`src/rtl/sw_debounce.sv`:
```
// Per-bit synchronizer plus debouncer for raw board switches; emits a clean bus and change strobes.
// Define SW_DEBOUNCE_EDGE_EN to add the o_rise/o_fall edge strobe outputs.
module sw_debounce #(
  parameter int unsigned NSW             = 9,
  parameter int          SYNC_STAGES     = 2,
  parameter int          DEBOUNCE_CYCLES = 100000,
  parameter int          CW              = 17
) (
  input  logic           i_clk,
  input  logic           i_reset,
  input  logic [NSW-1:0] i_sw,
  output logic [NSW-1:0] o_sw,
  output logic [NSW-1:0] o_changed
`ifdef SW_DEBOUNCE_EDGE_EN
  ,
  output logic [NSW-1:0] o_rise,
  output logic [NSW-1:0] o_fall
`endif
);

  // Elaboration-time legality checks
  if (DEBOUNCE_CYCLES < 1) begin : gen_bad_cycles
    $error("sw_debounce: DEBOUNCE_CYCLES must be 1 or more");
  end
  if (SYNC_STAGES < 2) begin : gen_bad_sync
    $error("sw_debounce: SYNC_STAGES must be 2 or more");
  end
  if (CW < 1 || (CW < 63 && DEBOUNCE_CYCLES > 1 &&
                 longint'(DEBOUNCE_CYCLES - 1) >= (longint'(1) << CW))) begin : gen_bad_cw
    $error("sw_debounce: CW too narrow for DEBOUNCE_CYCLES-1");
  end

  localparam logic [CW-1:0] CntMax = CW'(DEBOUNCE_CYCLES - 1);

  typedef enum logic [0:0] {
    StStable,
    StCounting
  } state_e;

  logic [NSW-1:0] sync_q [SYNC_STAGES];
  logic [NSW-1:0] s;

  state_e         state_q [NSW];
  logic [CW-1:0]  cnt_q   [NSW];
  logic [NSW-1:0] sw_q;
  logic [NSW-1:0] changed_q;
  logic [NSW-1:0] rise_q;
  logic [NSW-1:0] fall_q;

  always_ff @(posedge i_clk or posedge i_reset) begin
    if (i_reset) begin
      for (int i = 0; i < SYNC_STAGES; i++) begin
        sync_q[i] <= '0;
      end
    end else begin
      sync_q[0] <= i_sw;
      for (int i = 1; i < SYNC_STAGES; i++) begin
        sync_q[i] <= sync_q[i-1];
      end
    end
  end

  assign s = sync_q[SYNC_STAGES-1];

  // One FSM + counter per bit; bits never interact.
  always_ff @(posedge i_clk or posedge i_reset) begin
    if (i_reset) begin
      for (int k = 0; k < int'(NSW); k++) begin
        state_q[k] <= StStable;
        cnt_q[k]   <= '0;
      end
      sw_q      <= '0;
      changed_q <= '0;
      rise_q    <= '0;
      fall_q    <= '0;
    end else begin
      for (int k = 0; k < int'(NSW); k++) begin
        changed_q[k] <= 1'b0;
        rise_q[k]    <= 1'b0;
        fall_q[k]    <= 1'b0;
        case (state_q[k])
          StStable: begin
            if (s[k] != sw_q[k]) begin
              if (DEBOUNCE_CYCLES == 1) begin
                sw_q[k]      <= s[k];
                changed_q[k] <= 1'b1;
                rise_q[k]    <= s[k];
                fall_q[k]    <= ~s[k];
                cnt_q[k]     <= '0;
              end else begin
                cnt_q[k]   <= CW'(1);
                state_q[k] <= StCounting;
              end
            end
          end
          StCounting: begin
            if (s[k] == sw_q[k]) begin
              // Glitch rejected: restart from a clean count, no strobe.
              cnt_q[k]   <= '0;
              state_q[k] <= StStable;
            end else if (cnt_q[k] == CntMax) begin
              sw_q[k]      <= s[k];
              changed_q[k] <= 1'b1;
              rise_q[k]    <= s[k];
              fall_q[k]    <= ~s[k];
              cnt_q[k]     <= '0;
              state_q[k]   <= StStable;
            end else begin
              cnt_q[k] <= cnt_q[k] + CW'(1);
            end
          end
          default: begin
            cnt_q[k]   <= '0;
            state_q[k] <= StStable;
          end
        endcase
      end
    end
  end

  assign o_sw      = sw_q;
  assign o_changed = changed_q;

`ifdef SW_DEBOUNCE_EDGE_EN
  assign o_rise = rise_q;
  assign o_fall = fall_q;
`else
  logic unused_edge;
  assign unused_edge = ^{rise_q, fall_q};
`endif

endmodule

```
`config.mk`:
```
export PLATFORM = ihp-sg13g2
export DESIGN_NAME = sw_debounce
export DESIGN_NICKNAME = d
export VERILOG_FILES = /design/src/rtl/sw_debounce.sv
export SDC_FILE = /design/constraint.sdc
export NUM_CORES = 1
export LEC_CHECK = 0
export BUFFER_PORTS_ARGS = -buffer_cell sg13g2_buf_2
export CORE_UTILIZATION = 45
export CTS_CLUSTER_DIAMETER = 40
export DETAILED_ROUTE_END_ITERATION = 8
export SKIP_CTS_REPAIR_TIMING = 1
export SYNTH_ARGS = -nofsm -noshare
export SYNTH_HDL_FRONTEND = slang
export SYNTH_SLANG_ARGS = --single-unit
```
`constraint.sdc`:
```
create_clock -name i_clk -period 8.75 [get_ports i_clk]
set_input_delay 0.875 -clock i_clk [delete_from_list [all_inputs] [get_ports i_clk]]
set_output_delay 0.875 -clock i_clk [all_outputs]
set_load 0.005 [all_outputs]
```
; ---- Yosys cells after proc, flatten, opt, wreduce, memory -nomap -nowiden
; Index checks and enable logic that the tools add are counted.
[totals]
register_bits = 198
latchBits = 0
ram_bits = 0
rom_bits = 0
out_inout_bits = 18
word_cells = 201
mem_count = 0
[classes]
add_sub_neg = 9
n_mul = 0
div_mod_pow = 0
order_cmp = 0
eq_ne = 36
n_shift = 0
muxes = 99
bitwise_logic = 18
reduce_logical = 9
[ops]
columns = operator, count
row1 = 2-to-1 mux 17 bit, 27
row2 = one-hot mux 17 bit (2 select lines), 9
row3 = "adder 17 x 1 -> 17 bit, second input constant", 9
row4 = "equality test 17 bit, second input constant", 9
row5 = 2-to-1 mux 1 bit, 54
row6 = AND reduction 3 bit, 9
row7 = "inequality test 2 bit, second input constant", 9
row8 = inverter 1 bit, 18
row9 = one-hot mux 1 bit (2 select lines), 9
row10 = equality test 1 bit, 9
row11 = inequality test 1 bit, 9

; ---- Longest topological paths before layout
; Gate-level depths: netlist (run 1).
[logic_depth]
word_depth = 4
ltp_mapped = 8
depth_no_buf = 5

; ---- Worst setup path after synthesis (run 1)
; OpenSTA, ideal clock, no wires.
[synth_path]
path_kind = flip-flop to flip-flop
from = reg cnt_q[18] in the netlist's numbering
to = reg cnt_q[33] in the netlist's numbering
setup_ns = 0.123
t_arrival_ns = 1.054
required_time_ns = 8.627
path_slack_ns = 7.572
stages_incl_launch_ff = 8
n_path_buf = 2
synth_period_minus_slack_ns = 1.178
cell_sequence = dfrbpq_1 > buf_8 > nand4_1 > buf_4 > nor4_1 > nand4_1 > xor2_1 > nor2_1
[synth_between]
elab_chain_len = 4
[synth_lines]
columns = item, line_no
row1 = start: declaration, 44  ; logic [CW-1:0] cnt_q [NSW];
row2 = start signal: indexed assignment, 109  ; cnt_q[k] <= cnt_q[k] + CW'(1);
row3 = adder 17 x 1 -> 17 bit or equality test 17 bit (tied branches), "109, 101"
row4 = 2-to-1 mux 17 bit *, 101  ; end else if (cnt_q[k] == CntMax) begin
row5 = 2-to-1 mux 17 bit *, 97  ; if (s[k] == sw_q[k]) begin
row6 = one-hot mux 17 bit (2 select lines) *, 81  ; case (state_q[k])
; Mark *: on every way between the ends. The rest lies on a longest branch, timed or not.
; A chain may end at the register's enable or synchronous reset.

; ---- Worst setup path in the final report (run 1)
[layout_path]
from = reg cnt_q[51] in the netlist's numbering
to = reg sw_q[5], in the netlist o_sw[5]
[layout_between]
elab_chain_len = 2
[layout_lines]
columns = item, line_no
row1 = equality test 17 bit, 101
row2 = AND reduction 3 bit (no line), n/a
row3 = end signal: indexed assignment, 85  ; sw_q[k] <= s[k];
row4 = end signal: indexed assignment, 102  ; sw_q[k] <= s[k];
row5 = end: declaration, 45  ; logic [NSW-1:0] sw_q;
; No other way between the ends.

==> results of run 1 <==
-- power by group --
| part | total (W) | internal (W) | switching [W] |
|---|---|---|---|
| Clock | 0.000812 | 0.000545 | 0.000266 |
| Sequential | 0.00126 | 0.00124 | 0.0000135 |
| Combinational | 0.0000582 | 0.0000169 | 0.0000413 |
-- cells in the final DEF, fill, tap and decap left out, types with 10 or more instances in the layout --
cell and count:
sg13g2_nand2b_1 15, sg13g2_nand4_1 69, sg13g2_nand2_1 114, sg13g2_nor4_1 35, sg13g2_buf_2 28, sg13g2_buf_8 33, sg13g2_and2_1 21, sg13g2_a21o_1 12
sg13g2_nor3_1 27, sg13g2_o21ai_1 158, sg13g2_xor2_1 42, sg13g2_xnor2_1 10, sg13g2_mux2_1 11, sg13g2_buf_16 16, sg13g2_nor2_1 92, sg13g2_nand3_1 101
sg13g2_buf_1 69, sg13g2_dfrbpq_1 198, sg13g2_a21oi_1 51, sg13g2_inv_1 51, sg13g2_and4_1 13
-- cell type report --
cell class                 instances  area, um^2  share of cell area
sequential                       198        9700               0.478
multi-input combinational        830        8070               0.397
clock buffer                      49        1500              0.0741
timing repair buffer              97         755              0.0372
inverter                          45         245              0.0121
clock inverter                     6        32.7             0.00161
-- metal layers --
metal   vias to the layer above  routed length (um)
Metal2                     3691               14700
Metal1                     4372                   -
Metal5                        -                   5
Metal4                        2                 652
Metal3                      140               12600
-- logic make-up (layout without fill, tap and decap cells) --
| family | count (synthesis) | in the layout |
|---|---|---|
| xor gates and xnor gates | 52 | 52 |
| AOI/OAI and AO/OA | 232 | 232 |
| DFF | 198 | 198 |
| buffers and inverters | 161 | 197 |
| muxes | 11 | 11 |
| and+or+nand+nor | 535 | 535 |
-- metrics by stage --
stage	power [W]	setup slack, ns	util	hold slack (ns)	area [um^2]
floorplan	0.00132	4.31	-	0.184	19000
global placement	0.00132	6.63	0.449	0.184	18800
detailed placement	0.00132	6.61	0.449	0.184	18800
CTS	0.00214	7.01	0.485	0.193	20300
global route	0.00219	6.88	0.485	0.196	20300
finish	0.00213	6.97	0.485	0.192	20300
-- worst max-delay path: stages (launching register included) --
cell and delay [ns]:
sg13g2_dfrbpq_1 0.24, sg13g2_nand4_1 0.41, sg13g2_nor2_1 0.22, sg13g2_nand4_1 0.41
sg13g2_nor2_1 0.19, sg13g2_mux2_1 0.19
-- state kept, by name (all words and copies together) (netlist names) --
register and cells:
cnt_q 153, sync_q 9, o_sw 9, s 9, state_q 9, o_changed 9
-- cell usage after synthesis, drive strengths merged (7+ instances only) --
master,n
a21o,12
nand2,115
nand2b,15
dfrbpq,198
nor2,96
a22oi,8
nor3,30
xnor2,10
a21oi,51
and4,13
mux2,11
and2,21
nand3,101
or2,7
nand4,69
nor2b,7
buf,116
inv,45
o21ai,158
xor2,42
nor4,42
-- worst min path at each step --
| stage | to | cells past startpoint | slack (ns) |
|---|---|---|---|
| final | s[8] | 0 | 0.19 |
| after detailed placement | s[8] | 0 | 0.18 |
| after floorplan | s[0] | 0 | 0.18 |
| after CTS | s[6] | 0 | 0.19 |
| after global placement | s[5] | 0 | 0.18 |
| after global routing | s[4] | 0 | 0.20 |
==> impl_summary.md, run 1 <==
Global route
After global routing, the most crowded layer is Metal2. For this run, global-route usage on Metal4 was measured as 0.000606. In the global route stage, Metal3 resource usage came out at 0.105. In the global route stage, Metal2 resource usage came out at 0.164. Global routing finished with a remaining overflow of 0. The initial antenna violation count came to 0. The first global-routing pass estimated roughly 48 mm of wire. The number of global-route vias before repair came to 8242. Entering global routing, the biggest net connects 17 pins. The aggregate global-route resource usage is 0.0660.

Die
29 I/O pins were placed. The initial standard-cell utilization of the core is 0.454. The x dimension of the die is ~240 um. The number of placement rows is 54.

After floorplanning, the core was sized to cover between 40000 and 50000 um^2. The area of the die is a little under 60000 um^2. The number of tap instances is 0. Measured along the y axis, the die boundary spans approximately 240 um.

Critical path
For the worst setup path, the data arrival time is just over 2 ns. For the worst setup path, the data required time is around 9 ns. Following the worst setup path forward leads to its endpoint at o_sw[5]. The origin of the critical flop-to-flop path is cnt_q[51]. The capturing point of the worst reg2reg path is o_sw[5].

The startpoint kind of the worst setup timing path is a flip-flop. The first element of the critical path is cnt_q[51]. The category of the worst setup path capture point is a flip-flop. The largest driver fanout on the critical path is 8. The critical path start-end classification is flip-flop to flip-flop. For flop-to-flop paths, the worst setup slack is 6.97 ns.

For the worst flop-to-flop path, the logic depth is 5.

Finish
The layout overhead on the synthesized area is 6.81%. Once layout is complete, the cells apart from fillers number 1225. The repair_antennas step left the layout with diodes totalling 0. Of the cells placed in the final design, the portion with a size suffix greater than 1 is 0.0751. The filler cells instantiated in the layout total approximately 2400. The net count reported at finish is 1232.

Yosys
The compound-gate portion of the synthesized area was 0.115. Of the total synthesized cell area, the portion taken by AND, OR, NAND and NOR gates is 0.260. The synthesized netlist contains 33 unique library cells. In the post-synthesis netlist, the biggest area contributors are sg13g2_dfrbpq_1 (51%), sg13g2_o21ai_1 (7.5%), sg13g2_nand3_1 (4.8%). The number of warnings issued by yosys is 1. By area, the combinational part of the netlist is dominated by simple AND/OR/NAND/NOR gates. Of the total synthesized cell area, the portion taken by XOR and XNOR cells is 0.0397. The largest area contributor in the netlist is sg13g2_dfrbpq_1. The multiplexer share of the synthesized area is 0.0105. The cell area that synthesis handed to floorplanning was roughly 19000 um^2. The leading register cell type out of synthesis is sg13g2_dfrbpq_1. Of the post-synthesis cell area, the dominant cell type holds 0.510.

The total nets after synthesis is 1200. For this run, the register share of the synthesized area comes to 0.510. The gate count after technology mapping is ~1200. The mean cell area of the mapped netlist is 16.0 um^2. The register bit total from synthesis is roughly 200.

Timing
The number of max-fanout violations in the final report was 1. The total of endpoints with negative setup slack in the final report is 0. The setup TNS is 0 ns. The number of endpoints with negative hold slack in the final report is 0.

Timing would allow up to 563 MHz. Of the available clock period, the critical path in the final layout requires 0.203. The final worst clock skew is ~0.0059 ns. Setup repair after global routing left no endpoint under its margin. Headroom to the max-slew limit came out at 0.809. For the pin with the worst max-slew slack, the measured transition is roughly 0.48 ns.

The worst path needs between 1.5 and 2 ns of the cycle, external delays included. The total count of max-transition violations in the final report is 0.

Outcome
The checks that failed: fanout limit. The run finished, with violations left.

Drt
The final layout contains routed wiring with a total length of roughly 28 mm. The DRC violation total after the first TritonRoute iteration is 411. In the routed design, unresolved DRC markers number 0. For this run, the detailed router's first-pass iteration total came to 4. The via count is between 8000 and 9000. In the routed layout, each cell is associated on average with a via count of about 6.7. Dividing the detail-routed wire length by the instance count gives around 23 um.

The post-detailed-route count of antenna-violating nets is 0.

Place
The HPWL after detailed placement is 20.1 mm. The count of port buffers added during placement is 28. The placed instance count is ~1200. The weighted congestion reported at the end of routability-driven placement is a little under 0.5.

CTS
The CTS H-tree depth is 5. The CTS tree is built. Counting every sink on the clock net gives between 150 and 200. The root cell of the clock tree is sg13g2_buf_8. Counting the buffers created by CTS gives between 40 and 50. The clock latency on the worst-skew pair is ~0.37 ns. The longest clock path from root to sink contains 3 buffers. After clock tree synthesis, the clock-pin slew on the worst setup and hold paths is 0.03 ns.

Worst hold path
In this run the most critical hold path is launched from sync_q[17]. The worst min-delay path category is flip-flop to flip-flop.

Job
The number of max-capacitance violations reported is 0.

Power
Power spread over the standard cell area amounts to between 100 and 150 nW/um^2. The standby leakage power is 1450 nW. Across the VDD grid, the largest voltage drop is roughly 0.0021 V.
Note: power is estimated with default switching activity, not from simulation.
==> inputs of run 2 (changes only) <==
--- a/config.mk
+++ b/config.mk
@@ -9,6 +9,7 @@
 export CORE_UTILIZATION = 45
 export CTS_CLUSTER_DIAMETER = 40
 export DETAILED_ROUTE_END_ITERATION = 8
+export PLACE_DENSITY = 0.65
 export SKIP_CTS_REPAIR_TIMING = 1
 export SYNTH_ARGS = -nofsm -noshare
 export SYNTH_HDL_FRONTEND = slang
==> constraint.sdc (replaced) <==
create_clock -name i_clk -period 1.5 [get_ports i_clk]
set_input_delay 0.15 -clock i_clk [delete_from_list [all_inputs] [get_ports i_clk]]
set_output_delay 0.15 -clock i_clk [all_outputs]
set_load 0.005 [all_outputs]
==> impl_summary.md, run 2 (synthesized netlist as in run 1, its figures left out) <==
Drt
The length of routed Metal3 wiring was 13.3 mm (+5.7%). The sum of Metal4 wire segment lengths after detailed routing is 487 um (-25%). The via count is 8339 (+1.6%). The wire length after detailed routing is 28.3 mm (+1.3%).

The post-detailed-route DRC marker count is 0 (unchanged). The average via count per standard cell was 6.58 (-1.8%). The average wire per standard cell came to 22.3 um (-2.1%). The DRC violation total after the first TritonRoute iteration is 425 (+3.4%). The number of detailed-route iterations in the first pass came to 4 (unchanged).

The post-detailed-route count of antenna-violating nets is 0 (unchanged). The detailed-routing wirelength on Metal2 was 14.5 mm (-1.2%).

Critical path
The largest driver fanout on the critical path is 7 (-1). The largest stage delay on the critical path is 0.27 ns (-0.14 ns). The critical path start-end classification is flip-flop to flip-flop. The startpoint kind of the worst setup timing path is a flip-flop. Broken down by cell family, the worst path's largest delay share belongs to simple AND/OR/NAND/NOR gates. The worst endpoint required time is 1.74 ns (-7.27 ns). The register-to-register setup slack was 0.19 ns (-6.79 ns). The number of buffer and inverter instances along the worst setup path is 0 (unchanged). The signal arrival time at the worst endpoint is 1.56 ns (-0.47 ns).

The slowest stage of the critical path belongs to the cell sg13g2_nor4_2. The signal on the critical path passes through nand4_1, nor4_2, and4_1, nand3_1, o21ai_1. The worst setup path is captured at a flip-flop.

Die
The area of the die is 57900 um^2 (unchanged). The initial standard-cell utilization of the core came to 0.454 (unchanged). The core footprint came to 41800 um^2 (unchanged).

The overall die height is 241 um (unchanged). The number of tap instances is 0 (unchanged). The number of placement rows was 54 (unchanged). The count of pins on the block boundary came to 29 (unchanged).

The x dimension of the die was 241 um (unchanged).

Timing
The total count of max-transition violations in the final report came to 0 (unchanged). The setup TNS is 0 ns (unchanged). The highest attainable clock frequency is 762 MHz (+35%). Setup repair after global routing left no endpoint under its margin. The slew at the pin closest to its max-slew limit is 0.369 ns (-0.110 ns). The total of endpoints with negative setup slack in the final report came to 0 (unchanged).

The number of max-fanout violations in the final report is 1 (unchanged). The fraction of the cycle the final worst path needs is 0.875 (+0.672). The final worst clock skew is 0.0159 ns (+0.0101 ns). The final period demand of the worst path came to 1.31 ns (-0.464 ns). The number of endpoints with negative hold slack in the final report was 0 (unchanged). The worst relative slew slack is 0.853 (+0.0437).

Global route
The pin count of the biggest net entering global routing came to 17 (unchanged). The initial antenna violation count is 0 (unchanged). The number of global-route vias before repair was 8403 (+2.0%). The first-pass GRT wire length was 48.4 mm (+1.6%). The aggregate global-route resource usage came to 0.0665 (+0.000516). The leftover overflow at the end of global routing came to 0 (unchanged).

CTS
TritonCTS built the clock tree. The sink count of the clock tree is 198 (unchanged). The clock latency on the worst-skew pair was 0.38 ns (about the same). The root cell of the clock tree is sg13g2_buf_8. The clock buffer count from CTS is 49 (unchanged). The CTS H-tree depth is 5 (unchanged). The clock-pin slew on the worst setup and hold paths was 0.03 ns (about the same).

The maximum clock path buffer count is 3 (unchanged).

Place
The post-place instance area was 19100 um^2 (+1.6%). The HPWL after detailed placement is 20.2 mm (+0.51%). The weighted congestion reported at the end of routability-driven placement is 0.471 (-2.0%). The count of port buffers added during placement came to 28 (unchanged).

Finish
The number of diodes is 0 (unchanged). The top cell types in the final layout, fill and taps aside, are sg13g2_dfrbpq_1 (198), sg13g2_o21ai_1 (158), sg13g2_nand2_1 (114). More flip-flops sit in one register than any other, and that register is cnt_q. Leaving out fill and tap cells, the most frequent cell in the layout is sg13g2_dfrbpq_1.

The share of layout cells above drive strength 1 came to 0.0812 (+0.00613). The final cell area excluding filler cells is 20800 um^2 (+2.3%). Compared with the post-synthesis result, the final layout area differs by 9.26%. The net count reported at finish is 1275 (+3.5%). The flip-flop count of the largest register after layout is 153 (unchanged).

Power
The worst voltage drop across the vdd grid was 0.0132 V (+540%). The switching power summed over all nets is 0.00190 W (+490%). The power density relative to cell area is 599 nW/um^2 (+470%).

The power share of the combinational group is 0.030 (+0.003). The net switching fraction of the power was 0.153 (+0.00161). The fraction of power consumed by sequential logic is 0.589 (about the same). The clock share of power is 0.382 (about the same). The cell-internal power is 0.0105 W (+480%). The standby leakage power was 1430 nW (-1.7%).

Outcome
The checks that failed: fanout limit. The flow ran to the end, but the final reports show violations.

Worst hold path
In this run the worst hold path is classified as primary input to async pin.

Job
The number of max-capacitance violations reported came to 0 (unchanged).
[run 2: cell count changes in the layout (fill, tap and decap cells not counted)]
| cell | change |
|---|---|
| sg13g2_nor4_1 | -2 |
| sg13g2_inv_1 | -1 |
| sg13g2_dlygate4sd3_1 | +9 |
| sg13g2_nor4_2 | +2 |
| sg13g2_buf_2 | +6 |
| sg13g2_inv_4 | +1 |
| sg13g2_buf_1 | +26 |
| sg13g2_buf_8 | +2 |
[run 2: final cells by class]
cell class	count	area, um^2
fill	2372	21100
sequential	198	9700
clock buffer	49	1500
timing repair buffer	140	1190
clock inverter	6	32.7
multi-input combinational	830	8090
inverter	45	250
[run 2: worst paths after layout]
kind | from | endpoint | cells after the start
max in group asynchronous | i_reset | cnt_q[16] | 4
min in group i_clk | sync_q[11] | s[2] | 0
worst max register to register | cnt_q[18] | cnt_q[30] | 5
worst max-delay path | cnt_q[18] | cnt_q[30] | 5
worst min register to register | sync_q[11] | s[2] | 0
worst min-delay path | i_reset | cnt_q[42] | 3
[run 2: metrics by stage]
stage	instances	hold slack, ns	total power (W)	worst slack, ns	util
after floorplan	1189	0.182	0.00766	0.274	-
after global placement	1204	0.184	0.00773	0.264	0.456
after detailed placement	1204	0.184	0.00774	0.190	0.456
after CTS	1259	-0.165	0.0125	0.152	0.492
after global routing	1268	0.0864	0.0128	0.0517	0.497
final	1268	0.109	0.0124	0.187	0.497
[run 2: power groups by stage]
stage | clock network, W | registers, W | logic (W)
2_1_floorplan | 0 | 0.00733 | 0.000327
3_3_place_gp | 0 | 0.00738 | 0.000354
3_5_place_dp | 0 | 0.00738 | 0.000357
4_1_cts | 0.00483 | 0.00732 | 0.000362
5_1_grt | 0.00507 | 0.00733 | 0.000422
6_report | 0.00475 | 0.00732 | 0.000370
[run 2: per-layer routing]
metal / global-route usage / vias to the layer above / part of all wire
Metal1: - / 4455 / -
Metal2: 0.157 / 3769 / 0.51
Metal3: 0.113 / 115 / 0.47
Metal4: 0 / 0 / 0.017
Metal5: 0 / - / 0
[run 2: worst register-to-register path, stage by stage, from the launching register on]
cell             delay, ns
sg13g2_dfrbpq_1       0.24
sg13g2_nand4_1        0.26
sg13g2_nor4_2         0.27
sg13g2_and4_1         0.24
sg13g2_nand3_1        0.09
sg13g2_o21ai_1        0.08
==> inputs of run 3 (changes only) <==
--- a/config.mk
+++ b/config.mk
@@ -9,7 +9,6 @@
 export CORE_UTILIZATION = 45
 export CTS_CLUSTER_DIAMETER = 40
 export DETAILED_ROUTE_END_ITERATION = 8
-export PLACE_DENSITY = 0.65
 export SKIP_CTS_REPAIR_TIMING = 1
 export SYNTH_ARGS = -nofsm -noshare
 export SYNTH_HDL_FRONTEND = slang
==> constraint.sdc (replaced) <==
create_clock -name i_clk -period 1.3 [get_ports i_clk]
set_input_delay 0.13 -clock i_clk [delete_from_list [all_inputs] [get_ports i_clk]]
set_output_delay 0.13 -clock i_clk [all_outputs]
set_load 0.005 [all_outputs]
==> impl_summary.md, run 3 (synthesized netlist as in run 1, its figures left out) <==
Critical path
The worst endpoint required time is 1.55 ns (-0.19 ns). The critical path start-end classification is flip-flop to flip-flop. The number of cells on the worst reg-to-reg path is 6 (+1). The most critical setup path has its startpoint at cnt_q[35]. The critical path goes through nand4_1, buf_1, nor4_2, nand4_1, xor2_1, nor2_1. The category of the worst setup path capture point is a flip-flop. The largest driver fanout on the critical path was 8 (+1).

The largest stage delay on the critical path came to 0.23 ns (-0.04 ns). The cell with the biggest individual delay on the critical path is sg13g2_dfrbpq_1. The category of cells accounting for the largest share of critical-path delay is simple AND/OR/NAND/NOR gates. By instance count, the cell type seen most on the critical path is sg13g2_nand4_1.

The endpoint identified for the worst register-to-register timing path is cnt_q[50]. The origin of the critical flop-to-flop path is cnt_q[35]. The startpoint kind of the worst setup timing path is a flip-flop. The signal arrival time at the worst endpoint is 1.47 ns (-0.09 ns). The number of buffer and inverter instances along the worst setup path is 1 (+1). The register-to-register setup slack was 0.08 ns (-0.11 ns).

Finish
The number of cells in the finished layout apart from fillers is 1313 (+3.5%). The final cell area excluding filler cells was 21200 um^2 (+2.3%). The flip-flop count of the largest register after layout was 153 (unchanged). The net count reported at finish is 1320 (+3.5%).

From synthesis to final layout, the design area changed by 11.7%. The final-layout fill cell count is 2320 (-2.2%). Leaving out fill and tap cells, the most frequent cells in the layout are sg13g2_dfrbpq_1 (196), sg13g2_o21ai_1 (158), sg13g2_buf_1 (122). The share of layout cells above drive strength 1 came to 0.101 (+0.0193). The most common cell after layout, fill and taps aside is sg13g2_dfrbpq_1. Ranked by flip-flop count, first place goes to cnt_q. The number of diodes was 0 (unchanged).

Global route
The aggregate global-route resource usage is 0.0674 (+0.000833). The number of global-route vias before repair is 8608 (+2.4%). The first-pass GRT wire length is 49.1 mm (+1.3%). The Metal3 global-route usage is 0.113 (-0.000177). The routing usage on Metal4 is 0.000303 (+0.000303). The pin count of the biggest net entering global routing is 17 (unchanged). The leftover overflow at the end of global routing is 0 (unchanged). The Metal2 demand-to-capacity share in global routing is 0.161 (+0.00371). The layer flagged by global routing as most heavily used is Metal2. The initial antenna violation count is 0 (unchanged).

Die
The number of tap instances is 0 (unchanged). The core footprint is 41800 um^2 (unchanged). The number of placement rows is 54 (unchanged).

The overall die height is 241 um (unchanged). The count of pins on the block boundary is 29 (unchanged). The x dimension of the die is 241 um (unchanged).

The area of the die is 57900 um^2 (unchanged). The initial standard-cell utilization of the core was 0.454 (unchanged).

Drt
The number of detailed-route iterations in the first pass came to 4 (unchanged). The post-detailed-route DRC marker count is 0 (unchanged). The detailed-routing wirelength on Metal2 is 14.9 mm (+3.0%). The DRC violation total after the first TritonRoute iteration is 437 (+2.8%). The average via count per standard cell is 6.53 (-0.72%). The sum of Metal4 wire segment lengths after detailed routing is 609 um (+25%).

The wire length after detailed routing was 28.9 mm (+2.0%). The length of routed Metal3 wiring is 13.3 mm (about the same). The average wire per standard cell is 22.0 um (-1.5%). The post-detailed-route count of antenna-violating nets is 0 (unchanged). The via count is 8573 (+2.8%).

Timing
The post-route worst setup slack came to 0.0762 ns (-0.111 ns). The final period demand of the worst path is 1.22 ns (-0.0893 ns). The setup TNS is 0 ns (unchanged).

The worst relative slew slack is 0.847 (-0.00554). The total count of max-transition violations in the final report is 0 (unchanged). The slew at the pin closest to its max-slew limit is 0.383 ns (+0.0139 ns). The number of max-fanout violations in the final report is 1 (unchanged). The total of endpoints with negative setup slack in the final report is 0 (unchanged). The number of endpoints with negative hold slack in the final report is 0 (unchanged). The fraction of the cycle the final worst path needs is 0.941 (+0.0660). The worst hold margin is 0.193 ns (+0.0847 ns).

The final worst clock skew is 0.00514 ns (-0.0108 ns). The highest attainable clock frequency was 817 MHz (+7.3%).

Worst hold path
The worst hold path belongs to the class flip-flop to flip-flop. The worst hold path startpoint is sync_q[17]. The sink of the worst hold path is s[8]. The worst hold path passes through 0 cells.

CTS
The clock-pin slew on the worst setup and hold paths was 0.03 ns (about the same). In this run the clock root is driven by a sg13g2_buf_8. The clock buffer count from CTS is 49 (unchanged). The sink count of the clock tree came to 198 (unchanged). The CTS tree is built.

The CTS H-tree depth is 5 (unchanged). The maximum clock path buffer count came to 3 (unchanged). The clock latency on the worst-skew pair was 0.37 ns (about the same).

Place
The HPWL after detailed placement is 20.9 mm (+3.6%). The weighted congestion reported at the end of routability-driven placement is 0.469 (-0.47%). The post-place setup slack is 0.0378 ns (-0.152 ns). The post-place instance area was 19400 um^2 (+1.6%). The count of port buffers added during placement was 28 (unchanged).

The placed instance count was 1239 (+2.9%).

Outcome
The run finished, with violations left. The checks that failed: fanout limit.

Power
The power density relative to cell area is 675 nW/um^2 (+13%). The worst voltage drop across the vdd grid is 0.0102 V (-22%). The standby leakage power is 1410 nW (-1.1%).

Job
The number of max-capacitance violations reported came to 0 (unchanged).
run 3: changes by cell type in the layout (fill, tap and decap cells not counted), moves of 2 or more:
cell,previous run,this run
sg13g2_buf_1,95,122
sg13g2_buf_2,34,47
sg13g2_a21oi_1,51,47
sg13g2_a21oi_2,0,4
sg13g2_nor4_1,33,29
sg13g2_nor4_2,9,13
sg13g2_buf_4,0,3
sg13g2_dfrbpq_1,198,196
sg13g2_dfrbpq_2,0,2
run 3: report_power, final:
group	internal (W)	switching (W)
combinational	0.000159	0.000306
sequential	0.00836	0.0000793
clock	0.00366	0.00178
run 3: through the flow:
stage | total power, W | utilization
2_1_floorplan | 0.00884 | -
3_3_place_gp | 0.00894 | 0.463
3_5_place_dp | 0.00895 | 0.463
4_1_cts | 0.0144 | 0.500
5_1_grt | 0.0148 | 0.508
6_report | 0.0143 | 0.508
run 3: area by class of cell:
cell class	instances	area (um^2)	area share
clock buffers	49	1500	0.0708
clock inverters	6	32.7	0.00154
inverters	45	250	0.0118
multi-input cells	830	8170	0.384
flip-flops and latches	198	9700	0.457
repair buffers	185	1590	0.0748
run 3: metal layers:
layer   vias to the layer above  part of all wire
Metal1                     4557                 -
Metal2                     3878              0.52
Metal3                      138              0.46
Metal4                        0             0.021
Metal5                        -                 0
run 3: worst max-delay path by stage:
stage / slack [ns] / endpoint / depth (start not counted)
finish: 0.08 / cnt_q[50] / 6
global route: -0.04 / cnt_q[27] / 7
CTS: 0.02 / cnt_q[27] / 7
detailed placement: 0.04 / cnt_q[27] / 7
global placement: 0.07 / cnt_q[33] / 6
floorplan: 0.09 / cnt_q[0] / 1
